File: src/rtl/riscv_ctrl_pkg.sv
// Shared encodings for the multi-cycle RV32I control unit: FSM states, opcodes, ALU ops and mux selects.
// S_TRAP exists only when CTRL_ILLEGAL_TRAP_EN is defined.
package riscv_ctrl_pkg;

  typedef enum logic [3:0] {
    S_FETCH     = 4'd0,
    S_DECODE    = 4'd1,
    S_MEMADR    = 4'd2,
    S_MEMREAD   = 4'd3,
    S_MEMWB     = 4'd4,
    S_MEMWRITE  = 4'd5,
    S_EXEC_R    = 4'd6,
    S_EXEC_I    = 4'd7,
    S_ALUWB     = 4'd8,
    S_BRANCH    = 4'd9,
    S_JALR_ADDR = 4'd10,
    S_JUMP      = 4'd11,
    S_LUI       = 4'd12,
    S_AUIPC     = 4'd13
`ifdef CTRL_ILLEGAL_TRAP_EN
    , S_TRAP    = 4'd14
`endif
  } state_t;

  localparam logic [6:0] OP_LOAD   = 7'd3;
  localparam logic [6:0] OP_STORE  = 7'd35;
  localparam logic [6:0] OP_R      = 7'd51;
  localparam logic [6:0] OP_I      = 7'd19;
  localparam logic [6:0] OP_BRANCH = 7'd99;
  localparam logic [6:0] OP_JAL    = 7'd111;
  localparam logic [6:0] OP_JALR   = 7'd103;
  localparam logic [6:0] OP_LUI    = 7'd55;
  localparam logic [6:0] OP_AUIPC  = 7'd23;

  localparam logic [3:0] ALU_ADD  = 4'b0000;
  localparam logic [3:0] ALU_SUB  = 4'b0001;
  localparam logic [3:0] ALU_AND  = 4'b0010;
  localparam logic [3:0] ALU_OR   = 4'b0011;
  localparam logic [3:0] ALU_XOR  = 4'b0100;
  localparam logic [3:0] ALU_SLT  = 4'b0101;
  localparam logic [3:0] ALU_SLTU = 4'b0110;
  localparam logic [3:0] ALU_SRL  = 4'b0111;
  localparam logic [3:0] ALU_SLL  = 4'b1000;
  localparam logic [3:0] ALU_SRA  = 4'b1001;

  localparam logic [1:0] SRCA_PC    = 2'b00;
  localparam logic [1:0] SRCA_OLDPC = 2'b01;
  localparam logic [1:0] SRCA_RS1   = 2'b10;
  localparam logic [1:0] SRCA_ZERO  = 2'b11;

  localparam logic [1:0] SRCB_RS2  = 2'b00;
  localparam logic [1:0] SRCB_IMM  = 2'b01;
  localparam logic [1:0] SRCB_FOUR = 2'b10;

  localparam logic [1:0] RES_ALUOUT    = 2'b00;
  localparam logic [1:0] RES_READDATA  = 2'b01;
  localparam logic [1:0] RES_ALURESULT = 2'b10;

  localparam logic [2:0] IMM_I = 3'b000;
  localparam logic [2:0] IMM_S = 3'b001;
  localparam logic [2:0] IMM_B = 3'b010;
  localparam logic [2:0] IMM_U = 3'b011;
  localparam logic [2:0] IMM_J = 3'b100;

  // FSM request to the ALU decoder: forced ADD, forced SUB, or decode from funct fields.
  localparam logic [1:0] ALUOP_ADD   = 2'b00;
  localparam logic [1:0] ALUOP_SUB   = 2'b01;
  localparam logic [1:0] ALUOP_FUNCT = 2'b10;

  // Reduced branch support resolves only beq/bne; the signed/unsigned compares are never taken.
  function automatic logic branch_taken(input logic [2:0] funct3, input logic zero,
                                        input logic lt, input logic ltu, input logic full);
    logic taken;
    taken = 1'b0;
    case (funct3)
      3'b000:  taken = zero;
      3'b001:  taken = !zero;
      3'b100:  taken = full & lt;
      3'b101:  taken = full & !lt;
      3'b110:  taken = full & ltu;
      3'b111:  taken = full & !ltu;
      default: taken = 1'b0;
    endcase
    return taken;
  endfunction

endpackage

File: src/rtl/multicycle_controlunit_alu_decoder.sv
// Combinational ALU operation decoder: honours the FSM's ADD/SUB override, otherwise decodes funct3/funct7[5].
module alu_decoder
  import riscv_ctrl_pkg::*;
(
  input  logic [6:0] op_i,
  input  logic [2:0] funct3_i,
  input  logic       funct7_5_i,
  input  logic [1:0] alu_op_i,
  output logic [3:0] ALUCtrl_o
);

  always_comb begin
    ALUCtrl_o = ALU_ADD;
    if (alu_op_i == ALUOP_SUB) begin
      ALUCtrl_o = ALU_SUB;
    end else if (alu_op_i == ALUOP_FUNCT) begin
      case (funct3_i)
        // funct7[5] of an I-type is an immediate bit, so SUB is restricted to register ops.
        3'b000:  ALUCtrl_o = (op_i == OP_R && funct7_5_i) ? ALU_SUB : ALU_ADD;
        3'b001:  ALUCtrl_o = ALU_SLL;
        3'b010:  ALUCtrl_o = ALU_SLT;
        3'b011:  ALUCtrl_o = ALU_SLTU;
        3'b100:  ALUCtrl_o = ALU_XOR;
        3'b101:  ALUCtrl_o = funct7_5_i ? ALU_SRA : ALU_SRL;
        3'b110:  ALUCtrl_o = ALU_OR;
        default: ALUCtrl_o = ALU_AND;
      endcase
    end
  end

endmodule

File: src/rtl/multicycle_controlunit.sv
// Multi-cycle RV32I control FSM sharing one memory port between fetch and data access.
// Define CTRL_ILLEGAL_TRAP_EN to add the TRAP state and the sticky Illegal_o flag.
module multicycle_controlunit
  import riscv_ctrl_pkg::*;
#(
  parameter int DATA_WIDTH  = 32,
  parameter int ALU_CTRL_W  = 4,
  parameter int BRANCH_FULL = 1
) (
  input  logic                  clk_i,
  input  logic                  rst_i,
  input  logic [DATA_WIDTH-1:0] Instr_i,
  input  logic                  Zero_i,
  input  logic                  Lt_i,
  input  logic                  Ltu_i,
  input  logic                  MemReady_i,
  output logic                  PCWrite_o,
  output logic                  AdrSrc_o,
  output logic                  IRWrite_o,
  output logic                  MemRead_o,
  output logic                  MemWrite_o,
  output logic                  RegWrite_o,
  output logic [1:0]            ALUSrcA_o,
  output logic [1:0]            ALUSrcB_o,
  output logic [ALU_CTRL_W-1:0] ALUCtrl_o,
  output logic [2:0]            ImmSrc_o,
  output logic [1:0]            ResultSrc_o,
`ifdef CTRL_ILLEGAL_TRAP_EN
  output logic                  Illegal_o,
`endif
  output logic [3:0]            dbg_state_o
);

  state_t     state_q, state_d;
  logic [6:0] opcode;
  logic [2:0] funct3;
  logic       funct7_5;
  logic [1:0] alu_op;
  logic [3:0] alu_ctrl;
  logic       unused_instr;

  assign opcode       = Instr_i[6:0];
  assign funct3       = Instr_i[14:12];
  assign funct7_5     = Instr_i[30];
  assign unused_instr = ^Instr_i;
  assign dbg_state_o  = state_q;

  always_ff @(posedge clk_i) begin
    if (rst_i) state_q <= S_FETCH;
    else       state_q <= state_d;
  end

  always_comb begin
    state_d = state_q;
    case (state_q)
      S_FETCH:    if (MemReady_i) state_d = S_DECODE;
      S_DECODE: begin
        case (opcode)
          OP_LOAD, OP_STORE: state_d = S_MEMADR;
          OP_R:              state_d = S_EXEC_R;
          OP_I:              state_d = S_EXEC_I;
          OP_BRANCH:         state_d = S_BRANCH;
          OP_JAL:            state_d = S_JUMP;
          OP_JALR:           state_d = S_JALR_ADDR;
          OP_LUI:            state_d = S_LUI;
          OP_AUIPC:          state_d = S_AUIPC;
`ifdef CTRL_ILLEGAL_TRAP_EN
          default:           state_d = S_TRAP;
`else
          // Unknown opcode retires as a NOP; PC already advanced in FETCH.
          default:           state_d = S_FETCH;
`endif
        endcase
      end
      S_MEMADR:    state_d = (opcode == OP_STORE) ? S_MEMWRITE : S_MEMREAD;
      S_MEMREAD:   if (MemReady_i) state_d = S_MEMWB;
      S_MEMWB:     state_d = S_FETCH;
      S_MEMWRITE:  if (MemReady_i) state_d = S_FETCH;
      S_EXEC_R,
      S_EXEC_I:    state_d = S_ALUWB;
      S_ALUWB:     state_d = S_FETCH;
      S_BRANCH:    state_d = S_FETCH;
      S_JALR_ADDR: state_d = S_JUMP;
      S_JUMP:      state_d = S_ALUWB;
      S_LUI,
      S_AUIPC:     state_d = S_ALUWB;
`ifdef CTRL_ILLEGAL_TRAP_EN
      S_TRAP:      state_d = S_TRAP;
`endif
      default:     state_d = S_FETCH;
    endcase
  end

  always_comb begin
    PCWrite_o   = 1'b0;
    AdrSrc_o    = 1'b0;
    IRWrite_o   = 1'b0;
    MemRead_o   = 1'b0;
    MemWrite_o  = 1'b0;
    RegWrite_o  = 1'b0;
    ALUSrcA_o   = SRCA_PC;
    ALUSrcB_o   = SRCB_RS2;
    alu_op      = ALUOP_ADD;
    ImmSrc_o    = IMM_I;
    ResultSrc_o = RES_ALUOUT;
    case (state_q)
      S_FETCH: begin
        MemRead_o   = 1'b1;
        ALUSrcB_o   = SRCB_FOUR;
        ResultSrc_o = RES_ALURESULT;
        IRWrite_o   = MemReady_i;
        PCWrite_o   = MemReady_i;
      end
      S_DECODE: begin
        // Branch/jal target is precomputed into ALUOut while the opcode is decoded.
        ALUSrcA_o = SRCA_OLDPC;
        ALUSrcB_o = SRCB_IMM;
        ImmSrc_o  = (opcode == OP_JAL) ? IMM_J : IMM_B;
      end
      S_MEMADR: begin
        ALUSrcA_o = SRCA_RS1;
        ALUSrcB_o = SRCB_IMM;
        ImmSrc_o  = (opcode == OP_STORE) ? IMM_S : IMM_I;
      end
      S_MEMREAD: begin
        AdrSrc_o  = 1'b1;
        MemRead_o = 1'b1;
      end
      S_MEMWB: begin
        ResultSrc_o = RES_READDATA;
        RegWrite_o  = 1'b1;
      end
      S_MEMWRITE: begin
        AdrSrc_o   = 1'b1;
        MemWrite_o = 1'b1;
      end
      S_EXEC_R: begin
        ALUSrcA_o = SRCA_RS1;
        alu_op    = ALUOP_FUNCT;
      end
      S_EXEC_I: begin
        ALUSrcA_o = SRCA_RS1;
        ALUSrcB_o = SRCB_IMM;
        alu_op    = ALUOP_FUNCT;
      end
      S_ALUWB:     RegWrite_o = 1'b1;
      S_BRANCH: begin
        ALUSrcA_o = SRCA_RS1;
        alu_op    = ALUOP_SUB;
        PCWrite_o = branch_taken(funct3, Zero_i, Lt_i, Ltu_i, BRANCH_FULL != 0);
      end
      S_JALR_ADDR: begin
        ALUSrcA_o = SRCA_RS1;
        ALUSrcB_o = SRCB_IMM;
      end
      S_JUMP: begin
        PCWrite_o = 1'b1;
        ALUSrcA_o = SRCA_OLDPC;
        ALUSrcB_o = SRCB_FOUR;
      end
      S_LUI: begin
        ALUSrcA_o = SRCA_ZERO;
        ALUSrcB_o = SRCB_IMM;
        ImmSrc_o  = IMM_U;
      end
      S_AUIPC: begin
        ALUSrcA_o = SRCA_OLDPC;
        ALUSrcB_o = SRCB_IMM;
        ImmSrc_o  = IMM_U;
      end
      default: ;
    endcase
    // Reset wins combinationally so an aborted instruction never commits a write.
    if (rst_i) begin
      PCWrite_o   = 1'b0;
      AdrSrc_o    = 1'b0;
      IRWrite_o   = 1'b0;
      MemRead_o   = 1'b0;
      MemWrite_o  = 1'b0;
      RegWrite_o  = 1'b0;
      ALUSrcA_o   = 2'b00;
      ALUSrcB_o   = 2'b00;
      alu_op      = ALUOP_ADD;
      ImmSrc_o    = 3'b000;
      ResultSrc_o = 2'b00;
    end
  end

`ifdef CTRL_ILLEGAL_TRAP_EN
  assign Illegal_o = (state_q == S_TRAP) && !rst_i;
`endif

  alu_decoder u_alu_decoder (
    .op_i       (opcode),
    .funct3_i   (funct3),
    .funct7_5_i (funct7_5),
    .alu_op_i   (alu_op),
    .ALUCtrl_o  (alu_ctrl)
  );

  assign ALUCtrl_o = ALU_CTRL_W'(alu_ctrl);

endmodule

File: config.mk
export PLATFORM = ihp-sg13g2
export DESIGN_NAME = multicycle_controlunit
export DESIGN_NICKNAME = d
export VERILOG_FILES = /design/src/rtl/riscv_ctrl_pkg.sv /design/src/rtl/multicycle_controlunit_alu_decoder.sv /design/src/rtl/multicycle_controlunit.sv
export SDC_FILE = /design/constraint.sdc
export NUM_CORES = 1
export LEC_CHECK = 0
export BUFFER_PORTS_ARGS = -buffer_cell sg13g2_buf_2
export CORE_AREA = 25 25 88 91
export DETAILED_ROUTE_END_ITERATION = 12
export DIE_AREA = 0 0 113 116
export GPL_TIMING_DRIVEN = 0
export PLACE_DENSITY = 0.69
export SLEW_MARGIN = 10
export SYNTH_ARGS = -nofsm -noshare
export SYNTH_HDL_FRONTEND = slang
export SYNTH_SLANG_ARGS = --single-unit
File: constraint.sdc
create_clock -name clk_i -period 2.2 [get_ports clk_i]
set_input_delay 0.44 -clock clk_i [delete_from_list [all_inputs] [get_ports clk_i]]
set_output_delay 0.44 -clock clk_i [all_outputs]
set_load 0.1 [all_outputs]
==> flow_summary_export.csv, run 1 <==
group,metric,value,unit
clock_network,cts_tree,"done",
floorplanning,die_w,113,µm
placed_design,place_congestion,0.5178,
detailed_routing,firstDrtPassIters,4,
clock_network,cts_setup_buffers,0,
clock_network,h-tree-depth,1,
detailed_routing,wl_per_cell,23.66,µm
detailed_routing,drtIter0Drc,87,
setup_path,crit_arrival,1.41,ns
setup_path,crit_path_start_kind,"flop",
floorplanning,ioPinCount,61,
floorplanning,die_h,116,µm
logic_synthesis,synthXorXnorAreaFrac,4.982,%
logic_synthesis,synth-compound-area-share,22.41,%
timing,max_freq,541.7,MHz
timing,final-hold-violation-count,0,
outcome,status,"complete, no violations",
timing,slew_violations,0,
power,power_density,138.4,nW/µm²
timing,slew_headroom,90.55,%
final_layout,nFillCells,266,
final_layout,antennaDiodeCount,0,
detailed_routing,vias_per_cell,5.764,
logic_synthesis,synth_cell_types,31,
floorplanning,taps,0,
power,p_leak,0.1387,µW
power,ir_drop,0.3777,mV
clock_network,clk_pin_slew_worst_paths,0.03,ns
timing,period_needed,1.846,ns
detailed_routing,wl_metal3,1801,µm
logic_synthesis,ys_top_cells_by_area,"dfrbpq_1 (13%), a21oi_1 (8.7%), o21ai_1 (7.5%)",
detailed_routing,drcViolationCount,0,
final_layout,seq_area,203.2,µm²
floorplanning,die-area,13110,µm²
logic_synthesis,synthCells,127,
final_layout,finalNetCount,218,
setup_path,path_class,"reg2out",
global_routing,antenna_found_initial,0,
detailed_routing,drt-total-wl,4212,µm
hold_path,hp-class,"in2reg",
placed_design,preCtsSetupSlack,0.4296,ns
clock_network,max-clock-path-buffers,2,
setup_path,critical_path.max_fanout,8,
global_routing,grt_overflow,0,
timing,fin_worst_skew,0.001947,ns
placed_design,dp_hpwl,3637,µm
final_layout,multi_input_area,1069,µm²
timing,tightest_slew,0.2369,ns
logic_synthesis,synth_top_area_share,13.45,%
job,cap_violations,0,
timing,setup_violations,0,
placed_design,portBuffers,38,
floorplanning,num_rows,17,
global_routing,grt_pass1_vias,1088,
timing,fin_crit_sh,83.91,%
global_routing,grt_use_total,4.509,%
logic_synthesis,synth-seq-cells,4,
timing,tns,0,ns
timing,rsz0062_at_grt,"no",
detailed_routing,num_vias,1026,
clock_network,numCtsBuffers,3,
logic_synthesis,synthMuxAreaShare,1.245,%
setup_path,worstPathRequired,1.76,ns
clock_network,cts_resized,0,
logic_synthesis,synth_comb_area_leader,"simple AND/OR/NAND/NOR gates",
floorplanning,initial_utilization,36.33,%
timing,drv_fanout,0,
clock_network,cts_hold_buf,0,
setup_path,crit_path_end_kind,"primary output",
logic_synthesis,yosys.area_share.simple,43.96,%
final_layout,largest_register_ffs,4,
logic_synthesis,synth_largest_area_cell,"dfrbpq_1",
final_layout,area_delta_synth_final,32.50,%
clock_network,cts.sinks,4,
final_layout,utilization,48.14,%
floorplanning,fp.coreArea,4010,µm²
clock_network,clock-root-buffer,"buf_2",
logic_synthesis,yosys_warnings,1,
global_routing,grt_max_degree,9,
detailed_routing,wl_metal2,2337,µm
logic_synthesis,yosysSeqAreaShare,13.45,%
global_routing,grt_pass1_wl,6789,µm
final_layout,drive_gt1_share,33.71,%
logic_synthesis,avgSynthCellArea,11.47,µm²
logic_synthesis,syn_area,1457,µm²
detailed_routing,metal4_length,73,µm
detailed_routing,antenna_left,0,
clock_network,clk_latency,0.14,ns
timing,setup_ws,0.3540,ns
## cells in the mapped netlist (all sizes together)
cell     n
nand3    4
a21o     2
xnor2    3
dfrbpq   4
a221oi   3
o21ai   12
nor4     7
a22oi    2
mux2     1
nand2b   5
nor3     5
and2     3
a21oi   14
nand3b   2
nor2    13
or2      2
buf      8
inv      7
tiehi    1
nand2   15
nand4    6
nor2b    6
xor2     2
## layout make-up
type | instances | area share, %
clock buffer | 3 | 1.410
tie | 4 | 1.504
buffer | 8 | 8.741
multi-input combinational | 107 | 55.36
inverter | 7 | 1.974
sequential | 4 | 10.53
timing repair buffer | 45 | 20.49
## per-stage QoR
stage               cells  hold WS [ns]  cell area [µm²]  total power [µW]
floorplan             130        0.5635             1508             188.4
global placement      168        0.4213             1853             220.4
detailed placement    175        0.4880             1903             224.0
CTS                   178        0.4685             1931             267.7
global route          178        0.4804             1931             282.8
finish                178        0.4695             1931             267.3
## placed cells by master, fill, tap and decap left out
| cell | synthesis | layout |
|---|---|---|
| a21o_1 | 2 | 2 |
| nor2_1 | 11 | 11 |
| nand2_2 | 2 | 2 |
| a221oi_1 | 3 | 3 |
| tiehi | 1 | 4 |
| nand3_1 | 4 | 4 |
| buf_16 | 2 | 2 |
| or2_1 | 2 | 2 |
| nand2b_1 | 5 | 5 |
| buf_1 | 4 | 10 |
| buf_8 | 1 | 2 |
| nor2_2 | 2 | 2 |
| nor4_2 | 1 | 2 |
| buf_2 | 0 | 42 |
| nand3b_1 | 2 | 2 |
| xor2_1 | 2 | 2 |
| nand4_1 | 6 | 6 |
| o21ai_1 | 12 | 12 |
| and2_1 | 3 | 3 |
| a21oi_1 | 14 | 14 |
| nand2_1 | 13 | 13 |
| xnor2_1 | 3 | 3 |
| nor2b_2 | 3 | 3 |
| inv_1 | 7 | 7 |
| dfrbpq_2 | 0 | 4 |
| nor3_1 | 4 | 4 |
| mux2_1 | 1 | 1 |
| a22oi_1 | 2 | 2 |
| nor3_2 | 1 | 1 |
| nor4_1 | 6 | 5 |
| nor2b_1 | 3 | 3 |
## logic make-up (layout without fill, tap and decap cells)
logic type	Yosys count	in the layout
other	1	4
muxes	1	1
AOI/OAI and AO/OA	33	33
xor gates and xnor gates	5	5
and+or+nand+nor	68	68
buffers and inverters	15	63
DFF	4	4
## per-layer routing
metal / track usage (%) / part of all wire, % / up-vias
Metal5: 0 / 0 / -
Metal3: 6.831 / 43 / 23
Metal1: - / - / 553
Metal2: 11.67 / 55 / 450
Metal4: 0 / 1.7 / 0
## critical path, stage by stage (launching register included)
cell      delay [ns]
dfrbpq_2        0.20
buf_16          0.08
buf_1           0.21
buf_16          0.14
buf_1           0.16
a21oi_1         0.08
a221oi_1        0.15
buf_2           0.25
## report_power, final
part / total, µW / internal, µW / switching, µW
Clock: 44.0 / 26.5 / 17.3
Sequential: 104 / 102 / 2.03
Combinational: 120 / 34.8 / 84.8
## final timing paths
path / start / slack [ns] / to / cells past startpoint
min reg2reg: dbg_state_o[0]$_SDFFE_PP0P_ / 0.51 / dbg_state_o[3]$_SDFFE_PP0P_ / 3
max: dbg_state_o[2]$_SDFFE_PP0P_ / 0.35 / ALUSrcA_o[1] / 7
max reg2reg: dbg_state_o[2]$_SDFFE_PP0P_ / 0.95 / dbg_state_o[3]$_SDFFE_PP0P_ / 7
min: rst_i / 0.47 / dbg_state_o[0]$_SDFFE_PP0P_ / 2
No activity file was read; power rests on OpenSTA's default activity.
==> run 2: changes to the inputs <==
--- a/config.mk
+++ b/config.mk
@@ -10,7 +10,7 @@
 export DETAILED_ROUTE_END_ITERATION = 12
 export DIE_AREA = 0 0 113 116
 export GPL_TIMING_DRIVEN = 0
-export PLACE_DENSITY = 0.69
+export PLACE_DENSITY = 0.72
 export SLEW_MARGIN = 10
 export SYNTH_ARGS = -nofsm -noshare
 export SYNTH_HDL_FRONTEND = slang
==> constraint.sdc (replaced) <==
create_clock -name clk_i -period 1.6 [get_ports clk_i]
set_input_delay 0.32 -clock clk_i [delete_from_list [all_inputs] [get_ports clk_i]]
set_output_delay 0.32 -clock clk_i [all_outputs]
set_load 0.1 [all_outputs]
==> run 2 against run 1 <==
Hold slack got worse by 0.037 ns. Global-route usage rose by 0.13 points. Register-to-register slack got worse by 0.50 ns.
==> flow_summary_export.csv, run 2 (synthesis gave the netlist of run 1 again) <==
group,metric,value,unit
outcome,status,"complete, no violations",
detailed_routing,metal4_length,81,µm
setup_path,max_stage_delay,0.22,ns
final_layout,area_delta_synth_final,46.08,%
timing,slew_violations,0,
timing,setup_violations,0,
placed_design,portBuffers,38,
power,p_sw,148.4,µW
final_layout,mostFrequentLayoutCell,"buf_2",
floorplanning,die_h,116,µm
setup_path,rrSetupSlack,0.45,ns
global_routing,grt_max_degree,9,
detailed_routing,drt-total-wl,4350,µm
global_routing,grt_overflow,0,
clock_network,cts_tree,"done",
power,seqPwrFrac,37.6,%
power,p_leak,0.1318,µW
setup_path,path_cells,"buf_2, nor2_2, nand4_1, o21ai_1, a22oi_1, nor2_2, buf_2",
timing,slew_headroom,91.13,%
final_layout,largest_register_ffs,4,
final_layout,mostFrequentLayoutCells,"buf_2 (35), nand2_1 (13), o21ai_1 (12)",
setup_path,rr_startpoint,"dbg_state_o[0]$_SDFFE_PP0P_",
timing,worst_hold_slack,0.4329,ns
placed_design,dpl-instance-area,2016,µm²
timing,tightest_slew,0.2224,ns
clock_network,clk_pin_slew_worst_paths,0.03,ns
detailed_routing,drcViolationCount,0,
hold_path,hold_path_end,"dbg_state_o[3]$_SDFFE_PP0P_",
floorplanning,num_rows,17,
timing,tns,0,ns
clock_network,max-clock-path-buffers,2,
timing,rsz0062_at_grt,"no",
setup_path,cpMaxStageDelayCell,"nand4_1",
detailed_routing,antenna_left,0,
setup_path,crit_path_start_kind,"input pin",
placed_design,place_congestion,0.5327,
timing,setup_ws,0.06602,ns
floorplanning,ioPinCount,61,
floorplanning,die-area,13110,µm²
global_routing,grt_pass1_wl,6984,µm
floorplanning,die_w,113,µm
detailed_routing,wl_metal3,1739,µm
timing,fin_crit_sh,95.87,%
timing,period_needed,1.534,ns
detailed_routing,drtIter0Drc,75,
global_routing,antenna_found_initial,0,
power,ir_drop,0.5738,mV
power,power_density,178.4,nW/µm²
floorplanning,taps,0,
setup_path,crit_arrival,1.21,ns
global_routing,grt_use_total,4.634,%
timing,max_freq,651.9,MHz
setup_path,worstPathRequired,1.28,ns
clock_network,cts.sinks,4,
hold_path,hold_start,"Instr_i[6]",
global_routing,grt_pass1_vias,1067,
power,p_sw_share,39.09,%
setup_path,crit_path_end_kind,"primary output",
final_layout,drive_gt1_share,42.70,%
setup_path,critical_path.max_fanout,5,
timing,final-hold-violation-count,0,
power,intPower,231.1,µW
detailed_routing,vias_per_cell,5.860,
detailed_routing,num_vias,1043,
power,power_frac_clock,15.7,%
setup_path,rr_worst_depth,6,
clock_network,clk_latency,0.14,ns
power,p_comb_share,46.6,%
detailed_routing,wl_metal2,2529,µm
clock_network,clock-root-buffer,"buf_2",
placed_design,dp_hpwl,3732,µm
clock_network,h-tree-depth,1,
hold_path,min_path_cells,3,
timing,drv_fanout,0,
final_layout,finalNetCount,218,
detailed_routing,wl_per_cell,24.44,µm
final_layout,final_cell_area,2128,µm²
floorplanning,initial_utilization,36.33,%
detailed_routing,firstDrtPassIters,4,
job,cap_violations,0,
floorplanning,fp.coreArea,4010,µm²
final_layout,antennaDiodeCount,0,
setup_path,path_class,"in2out",
placed_design,preCtsSetupSlack,-0.03027,ns
hold_path,hp-class,"in2reg",
clock_network,numCtsBuffers,3,
timing,fin_worst_skew,0.0004756,ns
setup_path,r2r_end,"dbg_state_o[3]$_SDFFE_PP0P_",
## run 2: worst max-delay path by stage
stage / slack, ns / end / startpoint / cells past startpoint
2_1_floorplan: -0.49 / PCWrite_o / dbg_state_o[1]$_SDFFE_PP0P_ / 6
3_3_place_gp: 0.07 / ALUCtrl_o[0] / Instr_i[6] / 7
3_5_place_dp: -0.03 / ImmSrc_o[0] / dbg_state_o[2]$_SDFFE_PP0P_ / 7
4_1_cts: 0.0002 / PCWrite_o / dbg_state_o[2]$_SDFFE_PP0P_ / 8
5_1_grt: 0.007 / ALUCtrl_o[0] / Instr_i[6] / 7
6_report: 0.07 / ALUCtrl_o[0] / Instr_i[6] / 7
## run 2: metrics by stage
stage	utilization (%)	instances	power [µW]
finish	53.08	178	379.6
global route	53.08	178	402.2
CTS	51.99	178	376.7
detailed placement	50.27	175	313.8
global placement	49.00	168	308.4
floorplan	-	130	264.2
## run 2: timing repair
action,4_1_cts,5_1_grt
setup buffers,0,0
pin swaps,1,1
endpoints found under the setup margin,11,11
resized for setup,9,8
hold buffers,0,0
cloned,0,0
## run 2: worst max-delay path, delay by kind of cell
family | cells | cell delay [ns]
compound gates | 2 | 0.24
simple gates | 3 | 0.35
buf+inv | 2 | 0.31
## run 2: final cells by class
cell class | instances | area [µm²]
Buffer | 8 | 190.5
Clock buffer | 3 | 27.22
Fill cell | 247 | 1882
Inverter | 7 | 38.10
Multi-Input combinational cell | 107 | 1159
Sequential cell | 4 | 203.2
Tie cell | 4 | 29.03
Timing Repair Buffer | 45 | 480.8
## run 2: per-layer routing
metal   vias up  part of all wire, %  GRT usage (%)
Metal5        -                    0              0
Metal4        0                  1.9              0
Metal3       19                   40          6.411
Metal2      474                   58          12.76
Metal1      550                    -              -
## run 2: power by group through the flow
stage,combinational (µW),sequential (µW),clock (µW)
final,177,143,59.8
after global routing,190,143,69.5
after CTS,173,143,60.7
after detailed placement,170,144,0
after global placement,165,144,0
after floorplan,112,152,0
==> run 3: changes to the inputs <==
--- a/config.mk
+++ b/config.mk
@@ -6,11 +6,11 @@
 export NUM_CORES = 1
 export LEC_CHECK = 0
 export BUFFER_PORTS_ARGS = -buffer_cell sg13g2_buf_2
-export CORE_AREA = 25 25 88 91
+export CORE_ASPECT_RATIO = 1.2
+export CORE_MARGIN = 25
+export CORE_UTILIZATION = 28
 export DETAILED_ROUTE_END_ITERATION = 12
-export DIE_AREA = 0 0 113 116
 export GPL_TIMING_DRIVEN = 0
-export PLACE_DENSITY = 0.72
 export SLEW_MARGIN = 10
 export SYNTH_ARGS = -nofsm -noshare
 export SYNTH_HDL_FRONTEND = slang
==> run 3 against run 2 <==
Global-route usage down 0.33 points. Critical endpoint is now ALUCtrl_o[3]. Critical path type is now reg2out. Largest cell class unchanged. Register-to-register slack barely moved. Power up 9.4%.
==> flow_summary_export.csv, run 3 (synthesis gave the netlist of run 1 again) <==
group,metric,value,unit
outcome,status,"complete, no violations",
final_layout,largest_register_ffs,4,
floorplanning,die_w,115.9,µm
hold_path,hp-class,"in2reg",
final_layout,finalNonFillerCells,181,
setup_path,critical_path.max_fanout,7,
detailed_routing,firstDrtPassIters,4,
final_layout,finalNetCount,221,
floorplanning,ioPinCount,61,
timing,max_freq,650.7,MHz
global_routing,grt_overflow,0,
detailed_routing,wl_metal2,2860,µm
detailed_routing,drt-total-wl,4713,µm
global_routing,grt_max_degree,9,
clock_network,max-clock-path-buffers,2,
timing,period_needed,1.537,ns
power,p_comb_share,43.3,%
floorplanning,die-area,14950,µm²
global_routing,grt_use_total,4.303,%
global_routing,grt_pass1_wl,7221,µm
detailed_routing,metal4_length,134,µm
floorplanning,fp.coreArea,4935,µm²
clock_network,numCtsBuffers,3,
placed_design,portBuffers,38,
timing,rsz0062_at_grt,"no",
power,p_leak,0.1857,µW
floorplanning,die_h,129.0,µm
timing,final-hold-violation-count,0,
final_layout,mostFrequentLayoutCells,"buf_2 (32), buf_4 (13), o21ai_1 (12)",
job,cap_violations,0,
timing,slew_violations,0,
detailed_routing,num_vias,1078,
power,intPower,263.2,µW
power,power_frac_clock,22.2,%
timing,setup_violations,0,
timing,fin_crit_sh,96.05,%
final_layout,antennaDiodeCount,0,
power,p_sw_share,36.60,%
setup_path,crit_path_end_kind,"primary output",
setup_path,worstPathRequired,1.28,ns
detailed_routing,drcViolationCount,0,
timing,drv_fanout,0,
floorplanning,initial_utilization,29.52,%
timing,tightest_slew,0.2260,ns
clock_network,clk_latency,0.15,ns
detailed_routing,vias_per_cell,5.956,
setup_path,crit_arrival,1.22,ns
clock_network,cts.sinks,4,
power,power_density,190.5,nW/µm²
power,ir_drop,0.8035,mV
placed_design,dp_hpwl,3888,µm
placed_design,place_congestion,0.5494,
final_layout,mostFrequentLayoutCell,"buf_2",
detailed_routing,wl_per_cell,26.04,µm
power,p_sw,152.1,µW
global_routing,grt_pass1_vias,1039,
clock_network,clock-root-buffer,"buf_4",
final_layout,drive_gt1_share,43.65,%
timing,fin_worst_skew,0.0008373,ns
detailed_routing,drtIter0Drc,62,
clock_network,cts_tree,"done",
timing,tns,0,ns
detailed_routing,wl_metal3,1719,µm
detailed_routing,antenna_left,0,
placed_design,dp_cells,175,
timing,slew_headroom,90.99,%
floorplanning,num_rows,20,
final_layout,area_delta_synth_final,49.69,%
setup_path,crit_path_start_kind,"flop",
global_routing,antenna_found_initial,0,
clock_network,cts_hold_buf,0,
floorplanning,taps,0,
clock_network,h-tree-depth,1,
power,seqPwrFrac,34.4,%
clock_network,clk_pin_slew_worst_paths,0.03,ns
setup_path,path_class,"reg2out",
run 3: what timing repair did:
| item | in CTS | in global routing |
|---|---|---|
| gates resized for setup | 12 | 8 |
| pin swaps | 0 | 2 |
| setup endpoints to repair | 13 | 8 |
| setup buffers | 0 | 3 |
| endpoints found under the hold margin | 0 | 0 |
run 3: power by group through the flow:
stage	Combinational (µW)	Sequential, µW	Clock [µW]
after floorplan	112	152	0
after global placement	165	144	0
after detailed placement	171	144	0
after CTS	175	143	95.1
after global routing	193	143	102
final	180	143	92.4
run 3: final timing paths:
check             slack, ns                           to                   startpoint  cells past startpoint
setup / recovery       0.06                 ALUCtrl_o[3]  dbg_state_o[1]$_SDFFE_PP0P_                      6
setup reg to reg       0.46  dbg_state_o[3]$_SDFFE_PP0P_  dbg_state_o[0]$_SDFFE_PP0P_                      6
hold / removal         0.41  dbg_state_o[3]$_SDFFE_PP0P_                   Instr_i[6]                      3
hold reg to reg        0.51  dbg_state_o[3]$_SDFFE_PP0P_  dbg_state_o[3]$_SDFFE_PP0P_                      2
run 3: through the flow:
stage	worst slack (ns)	util [%]	power (µW)	hold WS (ns)	instance area, µm²
2_1_floorplan	-0.4885	-	264.2	0.4440	1620
3_3_place_gp	0.06636	39.82	309.6	0.4243	1965
3_5_place_dp	-0.03169	40.85	315.4	0.5057	2016
4_1_cts	0.01102	42.79	413.3	0.4100	2112
5_1_grt	0.00008094	44.19	438.1	0.4332	2181
6_report	0.06321	44.19	415.5	0.4114	2181
run 3: area by class of cell:
cell class	count	area, µm²
Clock buffer	3	43.55
Inverter	7	38.10
Sequential cell	4	203.2
Fill cell	319	2754
Multi-Input combinational cell	107	1167
Tie cell	4	29.03
Timing Repair Buffer	48	509.8
Buffer	8	190.5
run 3: routing by layer:
layer / GRT usage [%] / part of all wire [%]
Metal2: 12.95 / 61
Metal3: 5.379 / 36
Metal4: 0 / 2.8
Metal5: 0 / 0
run 3: worst max-delay path, stage by stage (launching register included):
cell	delay (ns)
dfrbpq_2	0.19
buf_8	0.09
nor2b_2	0.15
nand2_1	0.10
or2_1	0.17
nor4_2	0.13
buf_2	0.24
